<file path="src/rtl/truth_table_sweeper.sv">
// truth_table_sweeper: walks a small combinational block through every input
// vector, holds each one for HOLD_CYCLES clocks, samples f/f2, builds the
// captured truth tables and compares them against the expected tables.
//
// state  | meaning
// -------+-----------------------------------------------------------------
// IDLE   | waiting for start; results of the last sweep held on the outputs
// APPLY  | driving dut_in, counting hold cycles, sampling f/f2
// FINISH | one-cycle completion state; done is high for exactly this cycle

module truth_table_sweeper #(
  parameter int          N_IN        = 4,
  parameter int          HOLD_CYCLES = 4,
  parameter logic [31:0] EXP_F       = 32'h0000_0000,
  parameter logic [31:0] EXP_F2      = 32'h0000_0000
) (
  input  logic                   clk,
  input  logic                   rst,
  input  logic                   start,
  input  logic                   abort,
  output logic [N_IN-1:0]        dut_in,
  input  logic                   f_in,
  input  logic                   f2_in,
  output logic                   busy,
  output logic                   done,
  output logic                   pass,
  output logic                   fail_valid,
  output logic [N_IN-1:0]        fail_idx,
  output logic [(1<<N_IN)-1:0]   tt_f,
  output logic [(1<<N_IN)-1:0]   tt_f2
);

  localparam int TT_W = 1 << N_IN;

  // Only the low TT_W bits of the expected tables take part in the compare;
  // slicing here keeps the table index exactly N_IN bits wide.
  localparam logic [TT_W-1:0] EXP_F_TT  = EXP_F[TT_W-1:0];
  localparam logic [TT_W-1:0] EXP_F2_TT = EXP_F2[TT_W-1:0];

  // The hold counter is 8 bits, enough for the full 1..255 hold range.
  localparam logic [7:0] HOLD_LAST = 8'(HOLD_CYCLES - 1);

  typedef enum logic [1:0] {
    ST_IDLE   = 2'd0,
    ST_APPLY  = 2'd1,
    ST_FINISH = 2'd2
  } state_t;

  state_t            state_q;
  logic [7:0]        hold_q;
  logic [N_IN-1:0]   idx_q;
  logic              busy_q;
  logic              done_q;
  logic              pass_q;
  logic              fail_valid_q;
  logic [N_IN-1:0]   fail_idx_q;
  logic [TT_W-1:0]   tt_f_q;
  logic [TT_W-1:0]   tt_f2_q;

  logic              sample_now;
  logic              last_vec;
  logic              exp_f_bit;
  logic              exp_f2_bit;
  logic              mismatch;

  // Sample strobe and per-vector compare against the expected tables.
  always_comb begin
    sample_now = (state_q == ST_APPLY) && (hold_q == HOLD_LAST);
    last_vec   = (idx_q == {N_IN{1'b1}});
    exp_f_bit  = EXP_F_TT[idx_q];
    exp_f2_bit = EXP_F2_TT[idx_q];
    mismatch   = (f_in != exp_f_bit) || (f2_in != exp_f2_bit);
  end

  // Sweep sequencer; every output is a register updated here.
  always_ff @(posedge clk or posedge rst) begin
    if (rst) begin
      state_q      <= ST_IDLE;
      hold_q       <= 8'd0;
      idx_q        <= '0;
      busy_q       <= 1'b0;
      done_q       <= 1'b0;
      pass_q       <= 1'b0;
      fail_valid_q <= 1'b0;
      fail_idx_q   <= '0;
      tt_f_q       <= '0;
      tt_f2_q      <= '0;
    end else begin
      case (state_q)
        ST_IDLE: begin
          done_q <= 1'b0;
          // abort together with start wins: the sweep is not launched.
          if (start && !abort) begin
            state_q      <= ST_APPLY;
            hold_q       <= 8'd0;
            idx_q        <= '0;
            busy_q       <= 1'b1;
            pass_q       <= 1'b0;
            fail_valid_q <= 1'b0;
            fail_idx_q   <= '0;
            tt_f_q       <= '0;
            tt_f2_q      <= '0;
          end
        end

        ST_APPLY: begin
          if (abort) begin
            // Partial tables and first-failure info are left for inspection.
            state_q <= ST_IDLE;
            hold_q  <= 8'd0;
            idx_q   <= '0;
            busy_q  <= 1'b0;
            pass_q  <= 1'b0;
          end else if (sample_now) begin
            tt_f_q[idx_q]  <= f_in;
            tt_f2_q[idx_q] <= f2_in;
            if (mismatch && !fail_valid_q) begin
              fail_valid_q <= 1'b1;
              fail_idx_q   <= idx_q;
            end
            hold_q <= 8'd0;
            if (!last_vec) begin
              idx_q <= idx_q + 1'b1;
            end else begin
              // The final sample is folded into pass on the same edge.
              state_q <= ST_FINISH;
              idx_q   <= '0;
              busy_q  <= 1'b0;
              done_q  <= 1'b1;
              pass_q  <= !(fail_valid_q || mismatch);
            end
          end else begin
            hold_q <= hold_q + 8'd1;
          end
        end

        ST_FINISH: begin
          done_q  <= 1'b0;
          state_q <= ST_IDLE;
        end

        default: begin
          state_q <= ST_IDLE;
          done_q  <= 1'b0;
          busy_q  <= 1'b0;
          hold_q  <= 8'd0;
          idx_q   <= '0;
        end
      endcase
    end
  end

  assign dut_in     = idx_q;
  assign busy       = busy_q;
  assign done       = done_q;
  assign pass       = pass_q;
  assign fail_valid = fail_valid_q;
  assign fail_idx   = fail_idx_q;
  assign tt_f       = tt_f_q;
  assign tt_f2      = tt_f2_q;

endmodule
</file>
<file path="config.mk">
export PLATFORM = asap7
export DESIGN_NAME = truth_table_sweeper
export DESIGN_NICKNAME = d
export VERILOG_FILES = /design/src/rtl/truth_table_sweeper.sv
export SDC_FILE = /design/constraint.sdc
export NUM_CORES = 1
export LEC_CHECK = 0
export BUFFER_PORTS_ARGS = -buffer_cell BUFx2_ASAP7_75t_R
export CAP_MARGIN = 20
export CELL_PAD_IN_SITES_DETAIL_PLACEMENT = 2
export CELL_PAD_IN_SITES_GLOBAL_PLACEMENT = 2
export CORE_AREA = 1 1 11.4 11.6
export CORNER = TC
export CTS_CLUSTER_SIZE = 8
export DETAILED_ROUTE_END_ITERATION = 10
export DIE_AREA = 0 0 12.4 12.6
export HOLD_SLACK_MARGIN = 3.0
export PLACE_DENSITY_LB_ADDON = 0.25
export SLEW_MARGIN = 20
export SYNTH_ARGS = -nofsm -noshare
export SYNTH_HDL_FRONTEND = slang
export SYNTH_SLANG_ARGS = --single-unit
</file>
<file path="constraint.sdc">
# times in ps, capacitances in fF
create_clock -name clk -period 310 [get_ports clk]
set_input_delay 15.5 -clock clk [delete_from_list [all_inputs] [get_ports clk]]
set_output_delay 15.5 -clock clk [all_outputs]
set_load 5 [all_outputs]
</file>
==> results of run 1 <==
[area by class of cell]
| class | count | area (sq um) |
|---|---|---|
| Multi-Input combinational cell | 157 | 17.00 |
| Tie cell | 54 | 2.362 |
| Sequential cell | 54 | 20.47 |
| Tap cell | 76 | 2.216 |
| Timing Repair Buffer | 71 | 5.774 |
| Fill cell | 719 | 55.70 |
| Inverter | 53 | 2.347 |
| Clock buffer | 7 | 0.5103 |
[cell usage after synthesis (all sizes together) (2+ instances only)]
master,instances
DFFASRHQN,54
INV,53
OAI22,28
AO21,20
NAND2,19
AND2,18
AND3,15
BUF,12
OAI21,9
OR4,8
OA21,7
OR3,7
AND4,6
NOR2,4
OA211,4
AOI21,3
AO32,2
XOR2,2
[power by group]
part	switching, mW	internal (mW)
logic	0.0430	0.0241
registers	0.00490	0.121
clock network	0.0606	0.0228
[worst max-delay path, cell delays in order (launching register included)]
cell,delay (ps)
DFFASRHQNx1,77
AND4x1,35
AND4x1,40
BUFx3,30
AND2x4,29
NAND2x2,35
OAI22x1,24
[per-stage QoR]
stage                     hold slack (ps)  power [mW]  utilization [%]  setup slack [ps]  instances
final                               8.537      0.2764            47.64             14.19        472
after global routing                5.227      0.2884            47.64            0.4035        472
after CTS                           8.225      0.2751            46.89             14.35        467
after detailed placement            50.95      0.1936            46.00             23.01        454
after global placement              51.32      0.1929            46.00             28.33        454
after floorplan                     25.58      0.1837                -             39.93        330
[registers in the layout, summed over array words and instances (netlist names), 2 cells and up]
register,flops
dut_in,4
state_q,2
hold_q,8
tt_f,16
tt_f2,16
fail_idx,4
[layout by cell type, fill, tap and decap left out, types with 3 or more instances in the layout]
cell type    instances
AND2x2              17
AND3x1              15
AND4x1               5
AO21x1              18
AOI21x1              3
BUFx2               65
BUFx3               11
DFFASRHQNx1         54
INVx1               51
NAND2x1             17
NOR2x1               3
OA211x2              4
OA21x2               7
OAI21x1              9
OAI22x1             28
OR3x1                7
OR4x1                7
TIEHIx1             54
[cells by family after synthesis]
logic type / after synthesis / share of synthesized area (%)
xor+xnor: 2 / 0.7807
flops: 54 / 49.82
buf+inv: 65 / 8.694
simple gates: 79 / 18.03
other cells: 1 / 0.1065
compound gates: 76 / 22.57
[final timing paths]
check | slack, ps | end | start | cells after the start
max in group asynchronous | 271 | tt_f[0]$_DFFE_PP0P_ | rst | 5
setup reg to reg | 14 | tt_f[14]$_DFFE_PP0P_ | hold_q[2]$_DFFE_PP0P_ | 6
setup / recovery | 14 | tt_f[14]$_DFFE_PP0P_ | hold_q[2]$_DFFE_PP0P_ | 6
min in group clk | 10 | tt_f2[15]$_DFFE_PP0P_ | f2_in | 4
hold / removal | 9 | hold_q[2]$_DFFE_PP0P_ | rst | 5
hold reg to reg | 55 | tt_f[14]$_DFFE_PP0P_ | tt_f[14]$_DFFE_PP0P_ | 1
[routing by layer]
metal  global-route usage [%]  vias up  routed length (um)
M2                      15.41     1682                 330
M6                          0        0                   0
M5                      1.939        0                  26
M7                          0        -                   0
M3                      15.52      105                 477
M1                          -     1115                   -
M4                      2.124       38                  51
==> out/metrics.yaml, run 1 <==
track_usage_pct: 7.197
cp-end-kind: "flop"
fmax_mhz: 3381
area_delta_synth_final_pct: 23.35
grt_setup_unrepaired: "no"
hold_viol_final: 0
core_area_sq_um: 106.4
synth-seq-cells: 54
clkTransAtPathRegs_ps: 45
vias: 2940
gp_congestion: 0.5299
cp-start-kind: "flop"
period_share_pct: 95.42
cts_tree: "built"
yosysWarnings: 1
setup_tns_ps: 0
routed_wl_um: 885
viasPerCell: 6.229
clock_path_buffers: 2
die_h_um: 12.60
dieArea_sq_um: 156.2
synth_cells: 277
drt-initial-drc-count: 61
yosysUniqueCellTypes: 34
critPathRequiredTime_ps: 349
drive_above_1_share_pct: 30.56
clock-sinks: 54
status: "finished, final reports clean"
synth_top_area_share_pct: 49.82
timing.final.max_slew_violations: 0
synth_async_sr_flop_share_pct: 100.0
ios: 50
cts_resized: 0
cts-root-buf: "BUFx2"
antenna_left: 0
cts_setup_buffers: 0
syn_area_sq_um: 41.09
leakage_nw: 37.29
finalCriticalPeriod_ps: 295.8
synth_area_leader_cell: "DFFASRHQNx1"
drv_cap: 0
power.density_mw_per_mm2: 5454
clk_latency_ps: 59
worstMarginPinSlew_ps: 108.2
ys_seq_area_share_pct: 49.82
synth_flop_cell: "DFFASRHQNx1"
arrival_ps: 335
drtPass1Iterations: 4
grt_max_degree: 55
path_class: "reg2reg"
grt_pass1_wl_um: 1460
antenna_cells: 0
slew_headroom_pct: 66.17
row_count: 38
worstPathMaxFanout: 14
irDropWorstVdd_uv: 2248
numCtsBuffers: 5
syn_avg_cell_area_sq_um: 0.1483
route.detailed.drc: 0
finalSetupViolCount: 0
synthTopCellsByArea: "DFFASRHQNx1 (50%), OAI22x1 (9.9%), INVx1 (5.5%), AO21x1 (3.8%), AND2x2 (3.6%)"
dp_hpwl_um: 673.1
place_area_sq_um: 48.93
fin_area_sq_um: 50.68
htreeDepth: 2
port_buffers: 49
initial_utilization_pct: 38.62
die_w_um: 12.40
min_path_type: "in2async"
overflow: 0
wl_per_cell_um: 1.875
cts_hold_buf: 6
finalClockSkew_ps: 6.346
grt_pass1_vias: 2883
fin_nets: 402
No activity file was read; power rests on OpenSTA's default activity.
==> run 2: changes to the inputs <==
--- a/config.mk
+++ b/config.mk
@@ -5,15 +5,16 @@
 export SDC_FILE = /design/constraint.sdc
 export NUM_CORES = 1
 export LEC_CHECK = 0
+export ABC_AREA = 1
 export BUFFER_PORTS_ARGS = -buffer_cell BUFx2_ASAP7_75t_R
 export CAP_MARGIN = 20
 export CELL_PAD_IN_SITES_DETAIL_PLACEMENT = 2
 export CELL_PAD_IN_SITES_GLOBAL_PLACEMENT = 2
-export CORE_AREA = 1 1 11.4 11.6
+export CORE_AREA = 1 1 12.4 12.6
 export CORNER = TC
 export CTS_CLUSTER_SIZE = 8
 export DETAILED_ROUTE_END_ITERATION = 10
-export DIE_AREA = 0 0 12.4 12.6
+export DIE_AREA = 0 0 13.4 13.6
 export HOLD_SLACK_MARGIN = 3.0
 export PLACE_DENSITY_LB_ADDON = 0.25
 export SLEW_MARGIN = 20
==> out/metrics.yaml, run 2 <==
mostFrequentLayoutCells: "INVx1 (67), BUFx2 (57), DFFASRHQNx1 (54), TIEHIx1 (54), OAI21x1 (41)"
synth_flop_cell: "DFFASRHQNx1"
yosysUniqueCellTypes: 25
track_usage_pct: 7.087
grt_setup_unrepaired: "no"
cp-end-kind: "flop"
cp_slowest_cell: "DFFASRHQNx1"
overflow: 0
slowest_delay_ps: 79
critPathRequiredTime_ps: 350
drive_above_1_share_pct: 26.46
synth_common_cells: "INVx1 (68), DFFASRHQNx1 (54), OAI21x1 (41)"
arrival_ps: 325
clkTransAtPathRegs_ps: 30
gp_congestion: 0.5221
syn_avg_cell_area_sq_um: 0.1315
period_share_pct: 92.02
timing.final.max_slew_violations: 0
drt-initial-drc-count: 50
hold_path_startpoint: "abort"
cts-root-buf: "BUFx4"
clock_path_buffers: 2
finalSetupViolCount: 0
drv_cap: 0
crit_buf_inv: 2
place_area_sq_um: 55.99
finalWorstSetupSlack_ps: 24.75
hold_viol_final: 0
path_depth: 8
slew_headroom_pct: 64.15
dieArea_sq_um: 182.2
synth-seq-cells: 54
die_w_um: 13.40
crit_path_start: "hold_q[5]$_DFFE_PP0P_"
fin_nets: 485
grt_max_degree: 55
whs_path_depth: 4
grt_pass1_wl_um: 1640
path_class: "reg2reg"
synth_async_sr_flop_share_pct: 100.0
cts_tree: "built"
fmax_mhz: 3506
cts_setup_buffers: 0
wl_per_cell_um: 1.770
irDropWorstVdd_uv: 1962
synth_area_leader_cell: "DFFASRHQNx1"
crit_chain: "NAND2x2 -> INVx1 -> NAND2x1 -> NOR3x1 -> AOI21x1 -> BUFx6f -> NOR2x1 -> OAI21x1"
grt_pass1_vias: 3390
yosysWarnings: 1
synthMostInstantiatedCell: "INVx1"
clock-sinks: 54
min_path_type: "in2reg"
die_h_um: 13.60
synth_top_area_share_pct: 42.87
place_ws_ps: 30.32
ff2ff_path_depth: 8
synthTopCellsByArea: "DFFASRHQNx1 (43%), OAI21x1 (10%), OR3x1 (7.0%), INVx1 (6.2%), NOR2x1 (6.2%)"
initial_utilization_pct: 37.13
core_area_sq_um: 128.6
rr_startpoint: "hold_q[5]$_DFFE_PP0P_"
dp_hpwl_um: 781.6
vias: 3306
status: "finished, final reports clean"
worstMarginPinSlew_ps: 114.7
finalCriticalPeriod_ps: 285.3
row_count: 42
crit_family: "simple AND/OR/NAND/NOR gates"
area_delta_synth_final_pct: 21.44
ys_seq_area_share_pct: 42.87
fin_area_sq_um: 57.98
viasPerCell: 5.862
setup_tns_ps: 0
worstPathMaxFanout: 17
fin_hold_ws_ps: 9.893
antenna_left: 0
numCtsBuffers: 5
drtPass1Iterations: 3
routed_wl_um: 998
finalClockSkew_ps: 4.938
ios: 50
fin_util_pct: 45.09
syn_area_sq_um: 47.75
power.density_mw_per_mm2: 5895
route.detailed.drc: 0
synth_cells: 363
mostFrequentLayoutCell: "INVx1"
htreeDepth: 2
port_buffers: 49
clk_latency_ps: 59
leakage_nw: 44.75
antenna_cells: 0
cp-start-kind: "flop"
run 2: changes by cell type after synthesis, moves of 16 or more:
cell,change
INVx1,+16
OR3x1,+31
OAI22x1,-28
NOR2x1,+31
OAI21x1,+32
run 2: cell families after synthesis:
kind of cell | synth area share (%)
buffers and inverters | 9.099
other | 0.09160
XOR/XNOR | 1.008
flip-flops | 42.87
AND/OR/NAND/NOR | 32.00
AO/OA/AOI/OAI | 14.93
run 2: timing repair:
action | CTS | global route
hold buffers | 4 | 3
endpoints found under the hold margin | 4 | 11
resized for setup | 0 | 0
run 2: stage by stage:
| stage | power [mW] | instances |
|---|---|---|
| floorplan | 0.2081 | 416 |
| global placement | 0.2212 | 547 |
| detailed placement | 0.2226 | 547 |
| CTS | 0.3429 | 559 |
| global route | 0.3560 | 564 |
| finish | 0.3418 | 564 |
run 2: area by class of cell:
cell class,instances,area [sq um]
Fill cell,870,70.61
Inverter,75,3.397
Timing Repair Buffer,67,5.453
Multi-Input combinational cell,222,22.89
Clock buffer,8,0.9623
Tie cell,54,2.362
Tap cell,84,2.449
Sequential cell,54,20.47
run 2: routing by layer:
metal / up-vias / GRT usage, % / routed length [um]
M1: 1306 / - / -
M2: 1876 / 15.33 / 403
M3: 96 / 15.46 / 518
M4: 28 / 1.560 / 45
M5: 0 / 1.936 / 30
M6: 0 / 0 / 0
M7: - / 0 / 0
run 2: final timing paths:
check                                               to  slack (ps)
worst max-delay path              tt_f2[2]$_DFFE_PP0P_          25
worst min-delay path            state_q[1]$_DFFE_PP0P_          10
worst max register to register    tt_f2[2]$_DFFE_PP0P_          25
worst min register to register     tt_f[5]$_DFFE_PP0P_          55
max in group asynchronous          tt_f[2]$_DFFE_PP0P_         263
min in group asynchronous         tt_f2[2]$_DFFE_PP0P_          14
run 2: power by group:
group	internal (mW)	switching, mW	total (mW)
clock	0.0568	0.0635	0.120
sequential	0.123	0.00667	0.130
combinational	0.0286	0.0627	0.0913
run 2: tightest hold or removal path, stage by stage:
cell    delay (ps)
BUFx2           13
BUFx2           19
INVx2           13
AND5x1          26
==> run 3: changes to the inputs <==
==> constraint.sdc (replaced) <==
# times in ps, capacitances in fF
create_clock -name clk -period 285 [get_ports clk]
set_input_delay 14.25 -clock clk [delete_from_list [all_inputs] [get_ports clk]]
set_output_delay 14.25 -clock clk [all_outputs]
set_load 5 [all_outputs]
==> out/metrics.yaml, run 3 (same netlist as run 2, synthesis figures left out) <==
comb_power_share_pct: 28.7
fin_nets: 488
row_count: 42
cts-root-buf: "BUFx4"
leakage_nw: 44.58
min_path_type: "in2reg"
finalClockSkew_ps: 4.739
drtPass1Iterations: 3
wl_m3_um: 526
cp-end-kind: "flop"
routed_wl_um: 991
period_share_pct: 97.98
route.detailed.drc: 0
overflow: 0
dp_hpwl_um: 801.6
switching_power_mw: 0.1436
hold_path_startpoint: "abort"
slowest_delay_ps: 83
vias: 3315
fillers: 910
irDropWorstVdd_uv: 2450
cp-start-kind: "flop"
track_usage_pct: 7.075
drv_cap: 0
sequentialPowerShare_pct: 40.6
grt_pass1_vias: 3424
ff2ff_path_depth: 7
fmax_mhz: 3581
timing.final.max_slew_violations: 0
rr_startpoint: "hold_q[0]$_DFFE_PP0P_"
finalCriticalPeriod_ps: 279.2
grt_max_degree: 29
regToRegSetupSlack_ps: 6
initial_utilization_pct: 37.13
grt_setup_unrepaired: "yes"
wl_m4_um: 47
die_h_um: 13.60
antenna_cells: 0
arrival_ps: 319
setup_tns_ps: 0
clock-sinks: 54
mostFrequentLayoutCells: "INVx1 (67), BUFx2 (57), DFFASRHQNx1 (54), TIEHIx1 (54), OAI21x1 (41)"
crit_chain: "NOR2x2 -> NAND2x2 -> NOR3x1 -> AOI21x1 -> BUFx10 -> NOR2x1 -> OAI21x1"
fin_hold_ws_ps: 12.15
cts_tree: "built"
ios: 50
status: "finished, final reports clean"
drive_above_1_share_pct: 26.76
cp_slowest_cell: "DFFASRHQNx1"
critPathRequiredTime_ps: 325
place_ws_ps: 6.446
port_buffers: 49
wl_m2_um: 390
viasPerCell: 5.857
worstPathMaxFanout: 21
whs_path_depth: 4
fin_total_pwr_mw: 0.3490
fin_area_sq_um: 57.72
core_area_sq_um: 128.6
finalSetupViolCount: 0
gp_congestion: 0.5204
clock_path_buffers: 2
wl_per_cell_um: 1.751
die_w_um: 13.40
antenna_left: 0
area_delta_synth_final_pct: 20.89
clk_latency_ps: 59
finalWorstSetupSlack_ps: 5.763
path_class: "reg2reg"
mostFrequentLayoutCell: "INVx1"
clkPwrFrac_pct: 30.7
holdPathEnd: "state_q[1]$_DFFE_PP0P_"
worstMarginPinSlew_ps: 134.8
hold_viol_final: 0
numCtsBuffers: 5
power.density_mw_per_mm2: 6045
place_area_sq_um: 56.54
cell_internal_pwr_mw: 0.2053
r2r-end: "tt_f2[13]$_DFFE_PP0P_"
dieArea_sq_um: 182.2
clkTransAtPathRegs_ps: 29
grt_pass1_wl_um: 1627
cts_resized: 0
swShare_pct: 41.16
slew_headroom_pct: 57.86
htreeDepth: 2
drt-initial-drc-count: 53
[run 3: cell count changes in the layout (fill, tap and decap cells not counted)]
cell,delta
BUFx3,+5
BUFx8,-1
BUFx12f,-2
[run 3: what timing repair did]
action	CTS	global route
setup buffers	0	1
hold buffers	6	0
endpoints found under the setup margin	0	9
endpoints found under the hold margin	32	0
[run 3: worst max-delay path by stage]
stage	cells past startpoint	slack (ps)	from	to
2_1_floorplan	7	26	hold_q[0]$_DFFE_PP0P_	tt_f2[10]$_DFFE_PP0P_
3_3_place_gp	7	13	hold_q[0]$_DFFE_PP0P_	tt_f2[0]$_DFFE_PP0P_
3_5_place_dp	7	6	hold_q[0]$_DFFE_PP0P_	tt_f2[0]$_DFFE_PP0P_
4_1_cts	7	7	hold_q[0]$_DFFE_PP0P_	tt_f2[0]$_DFFE_PP0P_
5_1_grt	7	-5	hold_q[0]$_DFFE_PP0P_	tt_f2[13]$_DFFE_PP0P_
6_report	7	6	hold_q[0]$_DFFE_PP0P_	tt_f2[13]$_DFFE_PP0P_
[run 3: area by class of cell]
| cell class | count | area (sq um) | share of cell area (%) |
|---|---|---|---|
| clock buffer | 7 | 0.6561 | 1.137 |
| inverter | 75 | 3.397 | 5.885 |
| tap | 84 | 2.449 | 4.243 |
| multi-input combinational | 222 | 22.89 | 39.66 |
| tie | 54 | 2.362 | 4.092 |
| timing repair buffer | 70 | 5.497 | 9.523 |
| sequential | 54 | 20.47 | 35.46 |
[run 3: routing by layer]
layer,global-route usage [%],part of all wire [%],up-vias
M4,1.648,4.7,30
M2,15.17,39,1859
M6,0,0,0
M7,0,0,-
M1,-,-,1311
M3,15.53,53,115
M5,1.819,2.7,0
[run 3: power groups by stage]
| stage | sequential (mW) | combinational (mW) | clock, mW |
|---|---|---|---|
| finish | 0.142 | 0.100 | 0.107 |
| global route | 0.142 | 0.106 | 0.116 |
| CTS | 0.142 | 0.0998 | 0.109 |
| detailed placement | 0.146 | 0.0982 | 0 |
| global placement | 0.146 | 0.0970 | 0 |
| floorplan | 0.145 | 0.0810 | 0 |
[run 3: worst max-delay path, delay by kind of cell, from the launching register on]
family / cells / cell delay, ps
AO/OA/AOI/OAI: 2 / 32
buffers and inverters: 1 / 35
flip-flops: 1 / 83
AND/OR/NAND/NOR: 4 / 99
[run 3: stage by stage]
step           instances  utilization (%)
6_report             566            44.89
5_1_grt              566            44.89
4_1_cts              565            44.82
3_5_place_dp         552            43.97
3_3_place_gp         552            43.97
2_1_floorplan        416                -
